--- config.mk ---
export PLATFORM = ihp-sg13g2
export DESIGN_NAME = rsa_modexp_ctrl
export DESIGN_NICKNAME = d
export VERILOG_FILES = /design/src/rtl/rsa_modexp_ctrl.sv
export SDC_FILE = /design/constraint.sdc
export NUM_CORES = 1
export LEC_CHECK = 0
export BUFFER_PORTS_ARGS = -buffer_cell sg13g2_buf_2
export CAP_MARGIN = 20
export CORE_MARGIN = 30
export CORE_UTILIZATION = 40
export DETAILED_ROUTE_END_ITERATION = 12
export PLACE_DENSITY = 0.59
export RECOVER_POWER = 50
export SLEW_MARGIN = 15
export SYNTH_ARGS = -nofsm -noshare
export SYNTH_HDL_FRONTEND = slang
export SYNTH_SLANG_ARGS = --single-unit
--- constraint.sdc ---
create_clock -name clk -period 2.9 [get_ports clk]
set_input_delay 0.58 -clock clk [delete_from_list [all_inputs] [get_ports clk]]
set_output_delay 0.58 -clock clk [all_outputs]
set_load 0.01 [all_outputs]
--- src/rtl/rsa_modexp_ctrl.sv ---
`default_nettype none
// ============================================================================
// Module   : rsa_modexp_ctrl
// Purpose  : Sequencing controller for RSA modular exponentiation.
//            result = base^exp mod modn, computed by left-to-right binary
//            square-and-multiply on an interleaved shift-add modular
//            multiplier (one multiplier bit per clock).
// Revision : 1.0 - initial release
// ----------------------------------------------------------------------------
// Ports
//   clk      in   1  rising-edge clock
//   rst      in   1  asynchronous active-high reset
//   start    in   1  operation request, sampled only in IDLE
//   base     in   W  message/ciphertext, must be < modn
//   exp      in   W  exponent
//   modn     in   W  modulus, must be >= 2
//   busy     out  1  high while squaring or multiplying
//   done     out  1  single-cycle completion pulse
//   err      out  1  operand error, valid with done, held until next start
//   result   out  W  exponentiation result, held until next start
//   mux_sel  out  1  multiplier operand select: 0 = R (square), 1 = base
// Configuration
//   RSA_MODEXP_SKIP_LEAD_EN : when defined, leading zero exponent bits are
//                             skipped (scan starts at the highest set bit).
// ============================================================================
module rsa_modexp_ctrl #(
    parameter int W = 6
) (
    input  logic         clk,
    input  logic         rst,
    input  logic         start,
    input  logic [W-1:0] base,
    input  logic [W-1:0] exp,
    input  logic [W-1:0] modn,
    output logic         busy,
    output logic         done,
    output logic         err,
    output logic [W-1:0] result,
    output logic         mux_sel
);

    localparam int c_IW = (W > 1) ? $clog2(W) : 1;
    localparam logic [c_IW-1:0] c_TOP_IDX = c_IW'(W - 1);

    localparam logic [1:0] c_IDLE = 2'd0;
    localparam logic [1:0] c_SQR  = 2'd1;
    localparam logic [1:0] c_MUL  = 2'd2;
    localparam logic [1:0] c_DONE = 2'd3;

    logic [1:0]      r_state;
    logic [1:0]      w_state_next;

    logic [W-1:0]    r_base;
    logic [W-1:0]    r_exp;
    logic [W-1:0]    r_modn;
    logic [W-1:0]    r_r;          // running exponentiation value R
    logic [W-1:0]    r_acc;        // multiplier partial product
    logic [c_IW-1:0] r_step;       // multiplier bit index j
    logic [c_IW-1:0] r_bit;        // exponent bit index i
    logic            r_err;
    logic [W-1:0]    r_result;

    logic            w_bad;        // operand error at the sampling edge
    logic            w_last;       // final step of the current multiply
    logic [c_IW-1:0] w_start_bit;
    logic            w_exp_zero;

    logic [W-1:0]    w_opnd;
    logic [W:0]      w_n;
    logic [W:0]      w_dbl;
    logic [W-1:0]    w_red1;
    logic [W:0]      w_sum;
    logic [W-1:0]    w_acc_next;

    assign w_bad      = (modn < W'(2)) || (base >= modn);
    assign w_last     = (r_step == '0);
    assign w_exp_zero = (exp == '0);

    // Starting exponent bit: either the top bit, or the highest set bit.
`ifdef RSA_MODEXP_SKIP_LEAD_EN
    always_comb begin
        w_start_bit = '0;
        for (int k = 0; k < W; k++) begin
            if (exp[k]) begin
                w_start_bit = c_IW'(k);
            end
        end
    end
`else
    assign w_start_bit = c_TOP_IDX;
`endif

    // ------------------------------------------------------------------
    // Modular multiply step: acc = 2*acc + (R[j] ? opnd : 0) mod n.
    // acc and opnd are both < n, so each conditional subtract restores
    // the < n invariant and W+1 bits cannot overflow.
    // ------------------------------------------------------------------
    always_comb begin
        w_opnd = mux_sel ? r_base : r_r;
        w_n    = {1'b0, r_modn};
        w_dbl  = {r_acc, 1'b0};
        w_red1 = (w_dbl >= w_n) ? W'(w_dbl - w_n) : w_dbl[W-1:0];
        w_sum  = {1'b0, w_red1} + {1'b0, w_opnd};
        if (r_r[r_step]) begin
            w_acc_next = (w_sum >= w_n) ? W'(w_sum - w_n) : w_sum[W-1:0];
        end else begin
            w_acc_next = w_red1;
        end
    end

    // ------------------------------------------------------------------
    // State register
    // ------------------------------------------------------------------
    always_ff @(posedge clk or posedge rst) begin
        if (rst) begin
            r_state <= c_IDLE;
        end else begin
            r_state <= w_state_next;
        end
    end

    // ------------------------------------------------------------------
    // Next-state logic
    // ------------------------------------------------------------------
    always_comb begin
        w_state_next = r_state;
        case (r_state)
            c_IDLE: begin
                if (start) begin
                    if (w_bad) begin
                        w_state_next = c_DONE;
`ifdef RSA_MODEXP_SKIP_LEAD_EN
                    end else if (w_exp_zero) begin
                        w_state_next = c_DONE;
`endif
                    end else begin
                        w_state_next = c_SQR;
                    end
                end
            end
            c_SQR: begin
                if (w_last) begin
                    if (r_exp[r_bit]) begin
                        w_state_next = c_MUL;
                    end else if (r_bit == '0) begin
                        w_state_next = c_DONE;
                    end else begin
                        w_state_next = c_SQR;
                    end
                end
            end
            c_MUL: begin
                if (w_last) begin
                    w_state_next = (r_bit == '0) ? c_DONE : c_SQR;
                end
            end
            default: begin
                w_state_next = c_IDLE;
            end
        endcase
    end

    // ------------------------------------------------------------------
    // Outputs
    // ------------------------------------------------------------------
    always_comb begin
        busy    = (r_state == c_SQR) || (r_state == c_MUL);
        done    = (r_state == c_DONE);
        mux_sel = (r_state == c_MUL);
        err     = r_err;
        result  = r_result;
    end

    // ------------------------------------------------------------------
    // Datapath registers
    // ------------------------------------------------------------------
    always_ff @(posedge clk or posedge rst) begin
        if (rst) begin
            r_base   <= '0;
            r_exp    <= '0;
            r_modn   <= '0;
            r_r      <= '0;
            r_acc    <= '0;
            r_step   <= '0;
            r_bit    <= '0;
            r_err    <= 1'b0;
            r_result <= '0;
        end else begin
            case (r_state)
                c_IDLE: begin
                    if (start) begin
                        r_base <= base;
                        r_exp  <= exp;
                        r_modn <= modn;
                        r_err  <= w_bad;
                        r_r    <= W'(1);
                        r_acc  <= '0;
                        r_step <= c_TOP_IDX;
                        r_bit  <= w_start_bit;
                        if (w_bad) begin
                            r_result <= '0;
                        end else if (w_exp_zero) begin
                            // Only observable when the scan is skipped;
                            // otherwise the squaring path rewrites it.
                            r_result <= W'(1);
                        end
                    end
                end
                c_SQR, c_MUL: begin
                    if (w_last) begin
                        // R is committed only after all W steps, so the
                        // multiplier sees a stable operand throughout.
                        r_r    <= w_acc_next;
                        r_acc  <= '0;
                        r_step <= c_TOP_IDX;
                        if (w_state_next == c_DONE) begin
                            r_result <= w_acc_next;
                        end
                        if (w_state_next == c_SQR) begin
                            r_bit <= r_bit - 1'b1;
                        end
                    end else begin
                        r_acc  <= w_acc_next;
                        r_step <= r_step - 1'b1;
                    end
                end
                default: begin
                end
            endcase
        end
    end

endmodule
`default_nettype wire

; ---- After elaboration in Yosys (flattened, before gate mapping)
; Index checks and enable logic that the tools add are counted.
[op_classes]
muxes = 33
n_reduce_logical = 13
eq_ne = 10
n_lt_le_gt_ge = 6
n_addsub = 5
[op_table]
columns = operator, count
row1 = $mux 6, 13
row2 = $pmux 6 s2, 3
row3 = $ge 7x6->1, 2
row4 = $mux 2, 6
row5 = $mux 3, 4
row6 = $pmux 3 s2, 2
row7 = $sub 6x6->6, 2
row8 = $lt 3x4->1 const B, 2
row9 = $ne 2x2->1 const B, 4
row10 = $add 6x6->7, 1
row11 = $bmux 1 s3, 2
row12 = $eq 2x2->1 const B, 3
row13 = $ge 6x6->1, 1
row14 = $logic_not 3->1, 2
row15 = $logic_not 6->1, 1
row16 = $lt 6x2->1 const B, 1
row17 = $pmux 2 s3, 1
row18 = $sub 3x1->3 const B, 2
row19 = $reduce_and 5->1, 1
row20 = $eq 2x1->1 const B, 2
row21 = $reduce_and 2->1, 2
row22 = $reduce_and 4->1, 1
row23 = $ne 3x3->1 const B, 1
row24 = $reduce_and 3->1, 1
row25 = other kinds (5), 7
[totals]
regBits = 45
word_cells = 77
out_inout_bits = 10
input_bits = 21

; ---- Longest topological paths before layout
[depth]
word_depth = 9
ltp_mapped = 19

; ---- Worst setup path after synthesis
; No wires, ideal clock.
[synth_path]
path_kind = reg-to-reg
start = reg r_acc[0]
end = reg r_result[2], in the netlist result[2]
t_arrival_ns = 2.423
path_buffers = 2
setup_time_ns = 0.131
stages_incl_launch_ff = 18
required_time_ns = 2.769
slack_ns = 0.346
synth_period_minus_slack_ns = 2.554
path_cell_list = dfrbpq_1 > buf_16 > nand2b_2 > a221oi_1 > buf_2 > o21ai_1 > nand4_1 > xor2_1 > a21oi_2 > a221oi_1 > xnor2_1 > and2_2 > nor2b_2 > nor3_2 > a221oi_1 > a21o_2 > nand3_1 > o21ai_1
[synth_between]
elab_chain_cells = 9
word_cells_on_any_way = 11
cone_classes = add/sub: 3 / order compare: 2 / mux: 6
[synth_lines]
columns = element, line
row1 = "start, declared", 57  ; logic [W-1:0] r_acc;
row2 = "start signal, assigned", 223  ; r_acc <= w_acc_next;
row3 = $sub 6x6->6 / $ge 7x6->1 (equally long branches), 102  ; w_red1 = (w_dbl >= w_n) ? W'(w_dbl - w_n) : w_dbl[W-1:0];
row4 = $mux 6 *, 102
row5 = $add 6x6->7, 103  ; w_sum = {1'b0, w_red1} + {1'b0, w_opnd};
row6 = $sub 6x6->6 / $ge 7x6->1 (equally long branches), 105  ; w_acc_next = (w_sum >= w_n) ? W'(w_sum - w_n) : w_sum[W-1:0];
row7 = $mux 6, 105
row8 = $mux 6 *, 104  ; if (r_r[r_step]) begin
row9 = $mux 6 *, 216  ; if (w_state_next == c_DONE) begin
row10 = $mux 6 *, 210  ; if (w_last) begin
row11 = $pmux 6 s2 *, 189  ; case (r_state)
row12 = "end signal, assigned", 217  ; r_result <= w_acc_next;
row13 = "end, declared", 61  ; logic [W-1:0] r_result;
; Mark *: on every way between the ends. The rest lies on a longest branch, timed or not. The select of a mux whose other input is x is not followed.
; A chain may end at the register's enable or synchronous reset.

; ---- Worst setup path after layout
[layout_path]
start = reg r_modn[1]
end = reg r_r[3]
[layout_between]
elab_chain_cells = 8
word_cells_on_any_way = 10
cone_classes = add/sub: 3 / order compare: 2 / mux: 5
[layout_lines]
columns = element, line
row1 = "start, declared", 55  ; logic [W-1:0] r_modn;
row2 = "start signal, assigned", 194  ; r_modn <= modn;
row3 = $sub 6x6->6 / $ge 7x6->1 (equally long branches), 102
row4 = $mux 6, 102
row5 = $add 6x6->7, 103
row6 = $sub 6x6->6 / $ge 7x6->1 (equally long branches), 105
row7 = $mux 6, 105
row8 = $mux 6 *, 104
row9 = $mux 6 *, 210
row10 = $pmux 6 s2 *, 189
row11 = "end signal, assigned", 213  ; r_r <= w_acc_next;
row12 = "end, declared", 56  ; logic [W-1:0] r_r;
; Marks and branches as above.

==> metrics.md <==
| Metric | Value |
|---|---|
| Ports | 31 |
| Top cell type's share of synthesized area | 0.339 |
| Pin count of the biggest net entering global routing | 9 |
| Max clock buf depth | 2 |
| Post-synthesis sequential area ratio | 0.339 |
| Pin slew with the least headroom to its limit | 0.333 ns |
| Die area | between 30,000 and 40,000 µm² |
| Max Slew Vio Count | 0 |
| Number of library cell types mapped by synthesis | 43 |
| Post-synth design cell area | 6500 µm² |
| FP Rows | 33 |
| GRT Total Usage | 0.0504 |
| Tcrit/Tclk final | 0.942 |
| Fraction of layout cells with a size suffix above 1 | 0.157 |
| Register area | 2220 µm² |
| Port bufs | 30 |
| Syn_nets | 465 |
| Vias in the first global route | 3,210 |
| HPWL after detailed placement | 11,000 µm |
| Synth area leaders | dfrbpq_1, mux2_1, o21ai_1, nand2_1, xnor2_1 |
| Highest metal used | Metal5 |
| Final Hold Slack | 0.289 ns |
| Root Driver | buf_4 |
| Fin Setup TNS | 0 ns |
| Via density | approximately 6.6 |
| RSZ-0062 raised after global routing | yes |
| #FFs+latches synth | 45 |
| Max-fanout violation count | 0 |
| Metal3 WL post-DR | 5960 µm |
| Syn-to-layout area delta | 6.78% |
| Hold/Removal Path Class | reg2reg |
| Worst Path Required | roughly 3.0 ns |
| Worst Setup End Kind | flip-flop |
| Ant. Diodes | 0 |
| Final wirelength | 13,600 µm |
| Slew HR | 0.867 |
| Peak Freq | 366 MHz |
| Post-synth top flop | dfrbpq_1 |
| Core Area | 15,900 µm² |
| CTS Buf Count | 9 |
| CTS tree | done |
| Clock-pin slew on the worst setup and hold paths | 0.04 ns |
| Status | finished, final reports clean |
| Commonest non-fill, non-tap cell in the layout | buf_1 |
| Grt total ovfl | 0 |
| Total number of yosys warnings | 1 |
| CTS H-tree lvls | 3 |
| Max-Cap Viols | 0 |
| Filler Cell Count | between 1,000 and 1,500 |
| Dpl cell area | around 6600 µm² |
| Clock latency on the worst-skew pair | 0.23 ns |
| Area occupied by multi-input gates | 3780 µm² |
| Worst clock skew | 0.00653 ns |
| Dominant cell type by area after synthesis | dfrbpq_1 |
| Tap cells | 0 |
| Hold-fix buffers, CTS | 0 |
| First-pass GRT wire length | 20,800 µm |
| Syn Area/Cell | 14.6 µm² |
| Minimum clock period | roughly 2.7 ns |
| Cell count after synthesis | 444 |
| Die X | 187 µm |
| Worst endpoint data arrival time | around 2.8 ns |
| Design area | 6940 µm² |
| GP Congestion | 0.509 |
| DRT Pass-1 Iters | 4 |
| Initial antenna violation count | 0 |
| Final setup vio count | 0 |
| Most frequent cells in the layout | buf_1, o21ai_1, dfrbpq_1, nor2_1, nand2_1 |
| Final nets | around 520 |
| Startpoint Class | flip-flop |
| DRT iter0 DRCs | 179 |
| Hold Violations, Final | 0 |
| Worst Path Class, Setup | reg2reg |
| Starting Density | 0.410 |
| DR vias | 3,323 |
| Wire per inst | 26.9 µm |
| Worst-path maximum fanout | 8 |
| DRC | 0 |
| Routed Metal4 length | roughly 740 µm |
| Die height | 187 µm |
| Final antenna-violating net count | 0 |
| Sink Count | 45 |
| WL Metal2 | 6850 µm |
## cells by family after synthesis
group	synth area share
simple gates	0.256
compound gates	0.163
flops	0.339
xor+xnor	0.0536
buf+inv	0.0868
mux	0.101
## Yosys cell counts, types with 8 or more instances
| master | number |
|---|---|
| a22oi_1 | 16 |
| xnor2_1 | 17 |
| nand4_1 | 8 |
| a221oi_1 | 12 |
| nor3_1 | 21 |
| nor2_1 | 33 |
| nand2_1 | 34 |
| a21oi_1 | 19 |
| mux2_1 | 31 |
| inv_1 | 26 |
| nor2b_1 | 12 |
| nand3_1 | 17 |
| and2_1 | 8 |
| o21ai_1 | 43 |
| dfrbpq_1 | 45 |
| buf_1 | 10 |
| nand2b_1 | 15 |
## worst paths after layout
path / to / cells past startpoint / start / slack, ns
worst max-delay path: r_r[3]$_DFFE_PP0P_ / 17 / r_modn[1]$_DFFE_PP0P_ / 0.17
worst min-delay path: result[1]$_DFFE_PP0P_ / 2 / result[1]$_DFFE_PP0P_ / 0.29
worst max register to register: r_r[3]$_DFFE_PP0P_ / 17 / r_modn[1]$_DFFE_PP0P_ / 0.17
worst min register to register: result[1]$_DFFE_PP0P_ / 2 / result[1]$_DFFE_PP0P_ / 0.29
max in group asynchronous: result[4]$_DFFE_PP0P_ / 4 / rst / 1.64
min in group asynchronous: r_exp[1]$_DFFE_PP0P_ / 2 / rst / 0.70
## area by class of cell
cell class	count	area share
clock inverter	3	0.00235
clock buffer	9	0.0188
inverter	29	0.0235
timing repair buffer	76	0.0912
multi-input combinational	342	0.544
sequential	45	0.320
## flip-flops by register name, indices dropped and copies added (netlist names)
register / cells
r_acc: 6
r_base: 6
r_exp: 6
r_modn: 6
r_r: 6
result: 6
r_bit: 3
r_step: 3
r_state: 2
err: 1
## per-stage QoR
step | utilization | worst slack [ns] | instances
floorplan | - | 0.346 | 444
global placement | 0.418 | 0.171 | 481
detailed placement | 0.418 | 0.140 | 481
CTS | 0.427 | 0.121 | 493
global route | 0.438 | -0.0708 | 504
finish | 0.438 | 0.170 | 504
## routing by layer
layer | global-route usage | vias to the layer above
Metal1 | - | 1708
Metal2 | 0.123 | 1503
Metal3 | 0.0828 | 110
Metal4 | 0 | 2
Metal5 | 0 | -
## worst max-delay path, cell delays in order, from the launching register on
cell and delay [ns]:
dfrbpq_2 0.22, buf_2 0.11, nor2b_1 0.15, o21ai_1 0.09, xnor2_1 0.08, nand4_1 0.15, xor2_1 0.19, a21oi_2 0.11
a221oi_1 0.23, xnor2_1 0.27, and2_2 0.18, nor2b_2 0.15, nor2_1 0.07, buf_1 0.10, nand3_1 0.05, xnor2_1 0.18
o21ai_1 0.13, mux2_1 0.13
## what timing repair did
action | in CTS | in global routing
setup buffers | 0 | 11
endpoints found under the hold margin | 0 | 0
endpoints found under the setup margin | 0 | 14
resized for setup | 0 | 26
Power is left out: the tool's default activity adds up to more than one toggle a clock period on the data nets, which glitch-free logic cannot reach.
